This design was run with a modified .lib file in place of the original IHP SG13G2 PDK's. Gate delays, capacitances and power were changed (see the excerpt below), so these are not the results of the original IHP SG13G2. The PDK's .lef, .gds and wire RC files are unchanged.

==> src/rtl/alu_result_queue.sv <==
// Registered FWFT result queue between the ALU and writeback, also holding the architectural Z/N status.
// Optional build macro ALU_FLAG_RECHECK_EN recomputes flags on entry and raises a sticky flag_err on mismatch.
module alu_result_queue #(
  parameter int DATA_W = 32,
  parameter int DEPTH  = 4,
  parameter int CNT_W  = $clog2(DEPTH) + 1
) (
  input  logic              clk,
  input  logic              rst,
  input  logic              in_valid,
  output logic              in_ready,
  input  logic [DATA_W-1:0] in_result,
  input  logic              in_z,
  input  logic              in_n,
  output logic              out_valid,
  input  logic              out_ready,
  output logic [DATA_W-1:0] out_result,
  output logic              out_z,
  output logic              out_n,
  output logic              status_z,
  output logic              status_n,
  output logic [CNT_W-1:0]  count,
  output logic              flag_err
);

  localparam int PTR_W = $clog2(DEPTH);

  logic [DATA_W-1:0] mem_result [DEPTH];
  logic [DEPTH-1:0]  mem_z;
  logic [DEPTH-1:0]  mem_n;
  logic [PTR_W-1:0]  wr_ptr;
  logic [PTR_W-1:0]  rd_ptr;
  logic              push;
  logic              pop;
  logic              store_z;
  logic              store_n;

  // Ready depends only on occupancy, so no combinational path from out_ready.
  assign in_ready   = (count != CNT_W'(DEPTH));
  assign out_valid  = (count != '0);
  assign push       = in_valid & in_ready;
  assign pop        = out_valid & out_ready;
  assign out_result = mem_result[rd_ptr];
  assign out_z      = mem_z[rd_ptr];
  assign out_n      = mem_n[rd_ptr];

`ifdef ALU_FLAG_RECHECK_EN
  logic flag_mismatch;

  // Stored flags come from the result itself; the ALU's flags are only compared.
  always_comb begin
    store_z       = (in_result == '0);
    store_n       = in_result[DATA_W-1];
    flag_mismatch = push & ({in_z, in_n} != {store_z, store_n});
  end

  always_ff @(posedge clk) begin
    if (rst) begin
      flag_err <= 1'b0;
    end else if (flag_mismatch) begin
      flag_err <= 1'b1;
    end
  end
`else
  assign store_z  = in_z;
  assign store_n  = in_n;
  assign flag_err = 1'b0;
`endif

  always_ff @(posedge clk) begin
    if (rst) begin
      for (int i = 0; i < DEPTH; i++) begin
        mem_result[i] <= '0;
      end
      mem_z <= '0;
      mem_n <= '0;
    end else if (push) begin
      mem_result[wr_ptr] <= in_result;
      mem_z[wr_ptr]      <= store_z;
      mem_n[wr_ptr]      <= store_n;
    end
  end

  // DEPTH is a power of two, so pointer overflow is the wrap to entry 0.
  always_ff @(posedge clk) begin
    if (rst) begin
      wr_ptr <= '0;
      rd_ptr <= '0;
      count  <= '0;
    end else begin
      if (push) begin
        wr_ptr <= wr_ptr + PTR_W'(1);
      end
      if (pop) begin
        rd_ptr <= rd_ptr + PTR_W'(1);
      end
      case ({push, pop})
        2'b10:   count <= count + CNT_W'(1);
        2'b01:   count <= count - CNT_W'(1);
        default: count <= count;
      endcase
    end
  end

  always_ff @(posedge clk) begin
    if (rst) begin
      status_z <= 1'b0;
      status_n <= 1'b0;
    end else if (pop) begin
      status_z <= out_z;
      status_n <= out_n;
    end
  end

endmodule

==> config.mk <==
export PLATFORM = ihp-sg13g2
export DESIGN_NAME = alu_result_queue
export DESIGN_NICKNAME = d
export VERILOG_FILES = /design/src/rtl/alu_result_queue.sv
export SDC_FILE = /design/constraint.sdc
export NUM_CORES = 1
export LEC_CHECK = 0
export ABC_AREA = 1
export BUFFER_PORTS_ARGS = -buffer_cell sg13g2_buf_2
export CORE_UTILIZATION = 50
export CTS_CLUSTER_DIAMETER = 80
export DETAILED_ROUTE_END_ITERATION = 8
export LIB_FILES = /design/modified/sg13g2_stdcell_typ_1p20V_25C.lib
export PLACE_DENSITY = 0.83
export SYNTH_ARGS = -nofsm -noshare
export SYNTH_HDL_FRONTEND = slang
export SYNTH_SLANG_ARGS = --single-unit
==> constraint.sdc <==
create_clock -name clk -period 1.75 [get_ports clk]
set_input_delay 0.35 -clock clk [delete_from_list [all_inputs] [get_ports clk]]
set_output_delay 0.35 -clock clk [all_outputs]
set_load 0.05 [all_outputs]
==> ihp-sg13g2_excerpts/config.mk <==
# From ihp-sg13g2/config.mk (excerpt)
# The design's config.mk overrides what is set with ?=.
export DONT_USE_CELLS += \
sg13g2_lgcp_1 \
sg13g2_sighold \
sg13g2_slgcp_1 \
sg13g2_dfrbp_2
export CORE_MARGIN ?= 17.5
export PLACE_DENSITY ?= 0.65
export MIN_ROUTING_LAYER    ?= Metal2
export MAX_ROUTING_LAYER    ?= Metal5
==> ihp-sg13g2_excerpts/tech.lef <==
# From ihp-sg13g2/lef/sg13g2_tech.lef (excerpt)
LAYER Metal2
  TYPE ROUTING ;
  DIRECTION VERTICAL ;
  PITCH 0.48 ;
  WIDTH 0.20 ;
END Metal2
LAYER Metal3
  TYPE ROUTING ;
  DIRECTION HORIZONTAL ;
  PITCH 0.42 ;
  WIDTH 0.20 ;
END Metal3
LAYER Metal4
  TYPE ROUTING ;
  DIRECTION VERTICAL ;
  PITCH 0.48 ;
  WIDTH 0.20 ;
END Metal4
LAYER Metal5
  TYPE ROUTING ;
  DIRECTION HORIZONTAL ;
  PITCH 0.42 ;
  WIDTH 0.20 ;
END Metal5
# From ihp-sg13g2/lef/sg13g2_stdcell.lef (excerpt)
SITE CoreSite
  CLASS CORE ;
  SIZE 0.48 BY 3.78 ;
END CoreSite
==> ihp-sg13g2_excerpts/setRC.tcl <==
# From ihp-sg13g2/setRC.tcl (excerpt)
# Resistance in kohm and capacitance in pF, per um of wire. Final timing uses extracted values instead.
set_layer_rc -layer Metal2 -resistance 2.53519E-03 -capacitance 1.69121E-04
set_layer_rc -layer Metal3 -resistance 1.54329E-03 -capacitance 1.82832E-04
set_layer_rc -layer Metal4 -resistance 6.31424E-04 -capacitance 1.66454E-04
set_layer_rc -layer Metal5 -resistance 6.84051E-04 -capacitance 8.57431E-05
set_wire_rc -signal -resistance 2.07259E-03 -capacitance 1.73072E-04
set_wire_rc -clock -resistance 2.48603E-03 -capacitance 1.44812E-04
==> ihp-sg13g2_excerpts/modified/cells.lib <==
/* modified .lib (not the original values) */
/* An excerpt, not the whole library; the values are the modified ones that the flow read. Cells:
   for some kinds of gate, the type with the most instances after synthesis. It also covers part of
   the worst setup path after synthesis. Delay tables are given for some arcs of that path, cut to
   the rows and columns near its slews and loads. Of an arc's conditions, only those that set its
   delay on the path are kept. Further tables are examples, with their first few index points only.
   Everything else is left out. */
/* /design/modified/sg13g2_stdcell_typ_1p20V_25C.lib (modified) */
library (sg13g2_stdcell_typ_1p20V_25C) {
  delay_model : table_lookup;
  capacitive_load_unit (1,pf);
  leakage_power_unit : "1pW";
  time_unit : "1ns";
  voltage_unit : "1V";
  nom_voltage : 1.2;
  power_lut_template (POWER_7x7ds1) {
    variable_1 : input_transition_time;
    variable_2 : total_output_net_capacitance;
  }
  lu_table_template (TIMING_DELAY_7x7ds1) {
    variable_1 : input_net_transition;
    variable_2 : total_output_net_capacitance;
  }
  power_lut_template (passive_POWER_7x1ds1) {
    variable_1 : input_transition_time;
  }
  cell (sg13g2_a21oi_1) {
    area : 9.072;
    cell_leakage_power : 117.911;
    pin (Y) {
      direction : "output";
      function : "!((A1*A2)+B1)";
      max_capacitance : 0.3;
      internal_power () {
        related_pin : "B1";
        rise_power (POWER_7x7ds1) {
          index_1 ("0.0186, 0.0966, 0.174");
          index_2 ("0.001, 0.0234");
          values ( \
            "0.00180792, 0.00216864", \
            "0.00176, 0.00196801", \
            "0.00188415, 0.00190629" \
          );
        }
      }
    }
    pin (A1) {
      direction : "input";
      capacitance : 0.00295364;
      rise_capacitance : 0.0029262;
      fall_capacitance : 0.00298108;
    }
    pin (A2) {
      direction : "input";
      capacitance : 0.0029885;
      rise_capacitance : 0.0030339;
      fall_capacitance : 0.0029431;
    }
    pin (B1) {
      direction : "input";
      capacitance : 0.00282072;
      rise_capacitance : 0.00288982;
      fall_capacitance : 0.00275163;
    }
  }
  cell (sg13g2_a21oi_2) {
    area : 14.5152;
    pin (Y) {
      direction : "output";
      function : "!((A1*A2)+B1)";
      max_capacitance : 0.6;
      timing () {
        related_pin : "A1";
        timing_sense : negative_unate;
        timing_type : combinational;
        cell_rise (TIMING_DELAY_7x7ds1) {
          index_1 ("0.0966, 0.174");
          index_2 ("0.001, 0.0468");
          values ( \
            "0.0706628, 0.221438", \
            "0.0842516, 0.249922" \
          );
        }
      }
    }
    pin (A1) {
      direction : "input";
      capacitance : 0.00569678;
      rise_capacitance : 0.00564295;
      fall_capacitance : 0.0057506;
    }
    pin (A2) {
      direction : "input";
      capacitance : 0.00595867;
      rise_capacitance : 0.00604793;
      fall_capacitance : 0.00586942;
    }
    pin (B1) {
      direction : "input";
      capacitance : 0.00552731;
      rise_capacitance : 0.00566602;
      fall_capacitance : 0.00538859;
    }
  }
  cell (sg13g2_buf_1) {
    area : 7.2576;
    cell_leakage_power : 170.991;
    pin (X) {
      direction : "output";
      function : "A";
      max_capacitance : 0.3;
    }
    pin (A) {
      direction : "input";
      capacitance : 0.00208232;
      rise_capacitance : 0.00210931;
      fall_capacitance : 0.00205533;
    }
  }
  cell (sg13g2_buf_8) {
    area : 23.5872;
    pin (X) {
      direction : "output";
      function : "A";
      max_capacitance : 2.4;
      timing () {
        related_pin : "A";
        timing_sense : positive_unate;
        timing_type : combinational;
        cell_rise (TIMING_DELAY_7x7ds1) {
          index_1 ("0.0186, 0.0966");
          index_2 ("0.001, 0.1872");
          values ( \
            "0.0608987, 0.140295", \
            "0.10211, 0.182788" \
          );
        }
      }
    }
    pin (A) {
      direction : "input";
      capacitance : 0.00788052;
      rise_capacitance : 0.00801214;
      fall_capacitance : 0.0077489;
    }
  }
  cell (sg13g2_dfrbpq_1) {
    area : 48.9888;
    cell_leakage_power : 975.086;
    pin (Q) {
      direction : "output";
      function : "IQ";
      max_capacitance : 0.3;
      timing () {
        related_pin : "CLK";
        timing_sense : non_unate;
        timing_type : rising_edge;
        cell_rise (TIMING_DELAY_7x7ds1) {
          index_1 ("0.0186, 0.0966, 0.174");
          index_2 ("0.0648, 0.108");
          values ( \
            "0.555624, 0.752869", \
            "0.618166, 0.815541", \
            "0.660284, 0.857597" \
          );
        }
      }
    }
    pin (CLK) {
      direction : "input";
      capacitance : 0.00240962;
      rise_capacitance : 0.00258333;
      fall_capacitance : 0.00220696;
      internal_power () {
        rise_power (passive_POWER_7x1ds1) {
          index_1 ("0.0186, 0.0966");
          values ( \
            "0.0109363, 0.0105539" \
          );
        }
      }
    }
    pin (D) {
      direction : "input";
      capacitance : 0.00123507;
      rise_capacitance : 0.00122629;
      fall_capacitance : 0.00124386;
    }
    pin (RESET_B) {
      direction : "input";
      capacitance : 0.00442539;
      rise_capacitance : 0.00443403;
      fall_capacitance : 0.00441819;
    }
    ff (IQ,IQN) {
      clear : "RESET_B'";
      clocked_on : "CLK";
      next_state : "D";
    }
  }
  cell (sg13g2_inv_1) {
    area : 5.4432;
    cell_leakage_power : 98.285;
    pin (Y) {
      direction : "output";
      function : "!(A)";
      max_capacitance : 0.3;
      timing () {
        related_pin : "A";
        timing_sense : negative_unate;
        timing_type : combinational;
        cell_rise (TIMING_DELAY_7x7ds1) {
          index_1 ("0.0186, 0.0966, 0.174");
          index_2 ("0.001, 0.0234");
          values ( \
            "0.0240607, 0.0993294", \
            "0.0466051, 0.149033", \
            "0.0578674, 0.188405" \
          );
        }
      }
    }
    pin (A) {
      direction : "input";
      capacitance : 0.00252336;
      rise_capacitance : 0.0025689;
      fall_capacitance : 0.00247782;
    }
  }
  cell (sg13g2_nand2_1) {
    area : 7.2576;
    cell_leakage_power : 119.431;
    pin (Y) {
      direction : "output";
      function : "!(A*B)";
      max_capacitance : 0.3;
      timing () {
        related_pin : "A";
        timing_sense : negative_unate;
        timing_type : combinational;
        cell_fall (TIMING_DELAY_7x7ds1) {
          index_1 ("0.0186, 0.0966, 0.174");
          index_2 ("0.001, 0.0234");
          values ( \
            "0.0425105, 0.17504", \
            "0.074633, 0.233495", \
            "0.0927395, 0.283689" \
          );
        }
      }
    }
    pin (A) {
      direction : "input";
      capacitance : 0.00271277;
      rise_capacitance : 0.00275198;
      fall_capacitance : 0.00267357;
    }
    pin (B) {
      direction : "input";
      capacitance : 0.00279943;
      rise_capacitance : 0.00291027;
      fall_capacitance : 0.00268859;
    }
  }
  cell (sg13g2_nor2_1) {
    area : 7.2576;
    cell_leakage_power : 178.286;
    pin (Y) {
      direction : "output";
      function : "!(A+B)";
      max_capacitance : 0.3;
      timing () {
        related_pin : "B";
        timing_sense : negative_unate;
        timing_type : combinational;
        cell_rise (TIMING_DELAY_7x7ds1) {
          index_1 ("0.0966, 0.174, 0.3294");
          index_2 ("0.001, 0.0234");
          values ( \
            "0.0624006, 0.217411", \
            "0.0756214, 0.253", \
            "0.0936642, 0.315507" \
          );
        }
      }
    }
    pin (A) {
      direction : "input";
      capacitance : 0.00288865;
      rise_capacitance : 0.00286157;
      fall_capacitance : 0.00291572;
    }
    pin (B) {
      direction : "input";
      capacitance : 0.00277311;
      rise_capacitance : 0.00284313;
      fall_capacitance : 0.00270307;
    }
  }
  cell (sg13g2_o21ai_1) {
    area : 9.072;
    cell_leakage_power : 208.956;
    pin (Y) {
      direction : "output";
      function : "!((A1+A2)*B1)";
      max_capacitance : 0.3;
      timing () {
        related_pin : "B1";
        timing_sense : negative_unate;
        timing_type : combinational;
        when : "(!A1 * A2)";
        cell_rise (TIMING_DELAY_7x7ds1) {
          index_1 ("0.0186, 0.0966");
          index_2 ("0.001, 0.0234");
          values ( \
            "0.0272598, 0.108018", \
            "0.0519917, 0.153146" \
          );
        }
      }
      internal_power () {
        related_pin : "B1";
        rise_power (POWER_7x7ds1) {
          index_1 ("0.0186, 0.0966");
          index_2 ("0.001, 0.0234");
          values ( \
            "0.00124282, 0.0016197", \
            "0.00113027, 0.00144649" \
          );
        }
      }
    }
    pin (A1) {
      direction : "input";
      capacitance : 0.00276467;
      rise_capacitance : 0.00284063;
      fall_capacitance : 0.00268871;
    }
    pin (A2) {
      direction : "input";
      capacitance : 0.00273929;
      rise_capacitance : 0.00289258;
      fall_capacitance : 0.002586;
    }
    pin (B1) {
      direction : "input";
      capacitance : 0.0026319;
      rise_capacitance : 0.00270569;
      fall_capacitance : 0.0025581;
    }
  }
  cell (sg13g2_tiehi) {
    area : 7.2576;
    cell_leakage_power : 84.1958;
    pin (L_HI) {
      direction : "output";
      function : "1";
    }
  }
  cell (sg13g2_xnor2_1) {
    area : 14.5152;
    cell_leakage_power : 278.517;
    pin (Y) {
      direction : "output";
      function : "!(A^B)";
      max_capacitance : 0.3;
      timing () {
        related_pin : "A";
        timing_sense : non_unate;
        timing_type : combinational;
        cell_rise (TIMING_DELAY_7x7ds1) {
          index_1 ("0.0186, 0.0966");
          index_2 ("0.001, 0.0234, 0.039");
          values ( \
            "0.0766985, 0.262845, 0.389649", \
            "0.115532, 0.308202, 0.435519" \
          );
        }
      }
    }
    pin (A) {
      direction : "input";
      capacitance : 0.00539692;
      rise_capacitance : 0.00542878;
      fall_capacitance : 0.00536506;
    }
    pin (B) {
      direction : "input";
      capacitance : 0.00488478;
      rise_capacitance : 0.00490523;
      fall_capacitance : 0.00486433;
    }
  }
}
The following results are with the modified .lib, not the original.
======== Cells and area after synthesis, for the excerpt's cell types ========
cells by type
  cell              number  area (sq um)
  dfrbpq_1          147     7201.4
  o21ai_1           140     1270.1
  inv_1             125     680.4
  a21oi_1           83      753.0
  nor2_1            82      595.1
  nand2_1           47      341.1
  buf_1             27      196.0
  a21oi_2           22      319.3
  buf_8             21      495.3
  xnor2_1           1       14.5
  tiehi             1       7.3
  other types (14)  156     1555.5
  all cells         852     13428.9

======== Slew, load and delay along the worst setup path after synthesis ========
Ideal clock, no wire load.
start of the path
  kind .................................... flip-flop to flip-flop
  clock arrival at the launching flip-flop .. 0.0000 ns
arc by arc
  cell      timing arc  edge in and out  input transition (ns)  fanout  load capacitance (pF)  arc delay (ns)
  dfrbpq_1  CLK->Q      rise->rise       0.0000                 6       0.0670                 0.5506
  nor2_2    B->Y        rise->fall       0.4583                 5       0.0189                 0.1615
  a21oi_2   A1->Y       fall->rise       0.1259                 5       0.0262                 0.1620
  nand2_2   A->Y        rise->fall       0.1716                 4       0.0178                 0.1596
  nor2_1    B->Y        fall->rise       0.1243                 1       0.0036                 0.0857
  buf_4     A->X        rise->rise       0.0720                 7       0.0361                 0.1400
  buf_8     A->X        rise->rise       0.0589                 10      0.0297                 0.0945
  nand2_1   A->Y        rise->fall       0.0327                 1       0.0026                 0.0578
  o21ai_1   B1->Y       fall->rise       0.0424                 1       0.0012                 0.0357
end of the path
  arrival ................................. 1.4475 ns
  data required time ...................... 1.5391 ns
  path slack .............................. 0.0916 ns

The following results are with the modified .lib, not the original.
==> out/qor.yml <==
clkLatencyLatePin_ns: 0.39
clkSinkCount: 147
path_class: "reg2out"
nWellTaps: 0
antenna_cells: 0
vias: 6596
port_buffers: 78
drc: 0
grt_pass1_vias: 6535
drv_cap: 0
end_kind: "output pin"
relSlewSlack: 0.867
ff2ff_setup_slack_ns: 0.11
hold_buffers: 0
cpMaxStageDelayCell: "dfrbpq_2"
cts_buffer_depth: 3
htreeDepth: 5
vdd_drop_max_mv: 5.56
critPathArrivalTime_ns: 1.46
ys_types: 25
die_w_um: 199
final_common_cell: "tiehi"
area_growth_pct: 32.6
synth-seq-cells: 147
cp.depth: 6
grt_first_pass_wirelength_um: 43400
netlist_area_sq_um: 13400
hpwl_um: 19500
cts_tree: "done"
grt_usage: 0.0941
placed_cell_area_sq_um: 15200
antenna_found_initial: 0
die_y_um: 199
syn_inst: 852
critPathMaxFanout: 6
core_sq_um: 25900
clock.fmax_mhz: 551
endpoint: "out_result[29]"
path_clk_slew_ns: 0.03
grt_overflow: 0
numCtsBuffers: 49
routedWlPerCell_um: 23.6
drv_fanout: 1
place.gp.congestion: 0.504
outcome: "complete, but fails checks"
timing.final.ws_setup_ns: -0.0650
vias_per_cell: 5.56
fin_hold_ws_ns: 0.188
crit_family: "buffers and inverters"
cp_data_required_time_ns: 1.40
die_area_sq_um: 39600
initial_utilization: 0.518
rsz0062_at_grt: "yes"
whs_path_depth: 3
violations: "fanout limit, setup timing"
cts-root-buf: "buf_8"
drv_slew: 0
wl_um: 28100
place_inst: 1109
cpPeakStageDelay_ns: 0.31
report.final.hold_viol_count: 0
p_leak_nw: 1010
timing.rr.start: "count[1]$_SDFFE_PP0P_"
tightest_slew_ns: 0.333
start_kind: "register"
worstHoldPathType: "in2reg"
io_pins: 80
ant_nets: 0
final_nets: 1214
synth_warnings: 1
drive_above_1_share: 0.247
fin_crit_ns: 1.81
ys_seq_area_frac: 0.536
grt_max_degree: 17
r2r_end: "mem_result[3][11]$_DFFE_PP_"
stdcell_area_sq_um: 17800
first_iter_violations: 452
crit_buf_inv: 4
fin_crit_sh: 1.04
finalNonFillerCells: 1187
rows: 42
setup_viol: 19
powerDensity_nw_per_um2: 548
finClkSkew_ns: 0.00686
path_cells: "buf_8 > buf_16 > buf_16 > o21ai_1 > o21ai_1 > buf_4"
reg2regPathDepth: 10
dr.pass1.iters: 5
synth_area_per_cell_sq_um: 15.8
final_cell_mix: "tiehi (147), dfrbpq_1 (143), o21ai_1 (140)"
-- cells in the mapped netlist --
cell	count	area (sq um)
dfrbpq_1	147	7200
o21ai_1	140	1270
inv_1	125	680
a21oi_1	83	753
nor2_1	82	595
nand2_1	47	341
nor2b_1	40	363
a22oi_1	34	369
nand2_2	31	337
buf_1	27	196
a21oi_2	22	319
buf_8	21	495
inv_2	21	152
nor3_1	9	81.6
buf_4	7	102
nor2_2	5	54.4
buf_2	2	18.1
inv_4	2	21.8
nand2b_1	1	9.07
nor2b_2	1	12.7
nor3_2	1	16.3
nor4_1	1	10.9
tiehi	1	7.26
tielo	1	7.26
xnor2_1	1	14.5
-- final cells by class --
type,count,area (sq um)
sequential,147,7210
tie,148,1070
fill,1122,8100
clock buffer,49,1500
multi-input combinational,498,4630
inverter,148,862
timing repair buffer,184,2450
clock inverter,13,70.8
-- logic make-up (layout without fill, tap and decap cells) --
logic type	count (synthesis)	after routing	share of synthesized area
other	2	148	0.00108
buffers and inverters	205	394	0.124
AND/OR/NAND/NOR	218	218	0.136
AO/OA/AOI/OAI	279	279	0.202
flip-flops	147	147	0.536
XOR/XNOR	1	1	0.00108
-- metrics by stage --
step / worst slack, ns / util / setup TNS, ns / total power [mW]
floorplan: 0.0916 / - / 0 / 5.70
global placement: 0.0513 / 0.586 / 0 / 6.06
detailed placement: 0.00127 / 0.586 / 0 / 6.09
CTS: -0.0508 / 0.672 / -0.384 / 9.63
global route: -0.148 / 0.687 / -3.06 / 10.1
finish: -0.0650 / 0.687 / -0.311 / 9.76
-- tightest hold or removal path: stages --
cell and delay (ns):
buf_2 0.07, nand2_1 0.05, o21ai_1 0.04
-- what timing repair did --
action | in CTS | in global routing
resized for setup | 101 | 44
pin swaps | 17 | 22
cloned | 0 | 0
setup buffers | 7 | 11
endpoints found under the setup margin | 36 | 112
-- power breakdown --
part	internal (mW)	switching [mW]	total, mW
Clock	2.21	1.13	3.34
Combinational	0.596	1.03	1.63
Sequential	4.73	0.0689	4.80
-- how the worst min path moves through the flow --
stage                                    startpoint                               to
finish                                         in_z            mem_z[1]$_SDFFE_PP0P_
global route                          in_result[25]  mem_result[1][25]$_SDFFCE_PN0P_
global placement        mem_result[3][28]$_DFFE_PP_      mem_result[3][28]$_DFFE_PP_
floorplan                     mem_n[1]$_SDFFE_PP0P_            mem_n[1]$_SDFFE_PP0P_
CTS                                            in_z            mem_z[1]$_SDFFE_PP0P_
detailed placement  mem_result[2][21]$_SDFFCE_PN0P_  mem_result[2][21]$_SDFFCE_PN0P_
-- sequential cells by signal (all words and copies together), names as in the netlist, named ones only --
| name | flops |
|---|---|
| count | 3 |
| wr_ptr | 2 |
| rd_ptr | 2 |
| mem_result | 128 |
| status_n | 1 |
| status_z | 1 |
| mem_n | 4 |
| mem_z | 4 |
-- layer usage --
layer | global-route usage | vias to the layer above | part of all wire | wire length [um]
Metal4 | 0.00235 | 0 | 0.046 | 1290
Metal3 | 0.135 | 213 | 0.40 | 11200
Metal2 | 0.252 | 3020 | 0.56 | 15600
Metal5 | 0 | - | 0 | 0
Metal1 | - | 3363 | - | -
Note: power is estimated with default switching activity, not from simulation.
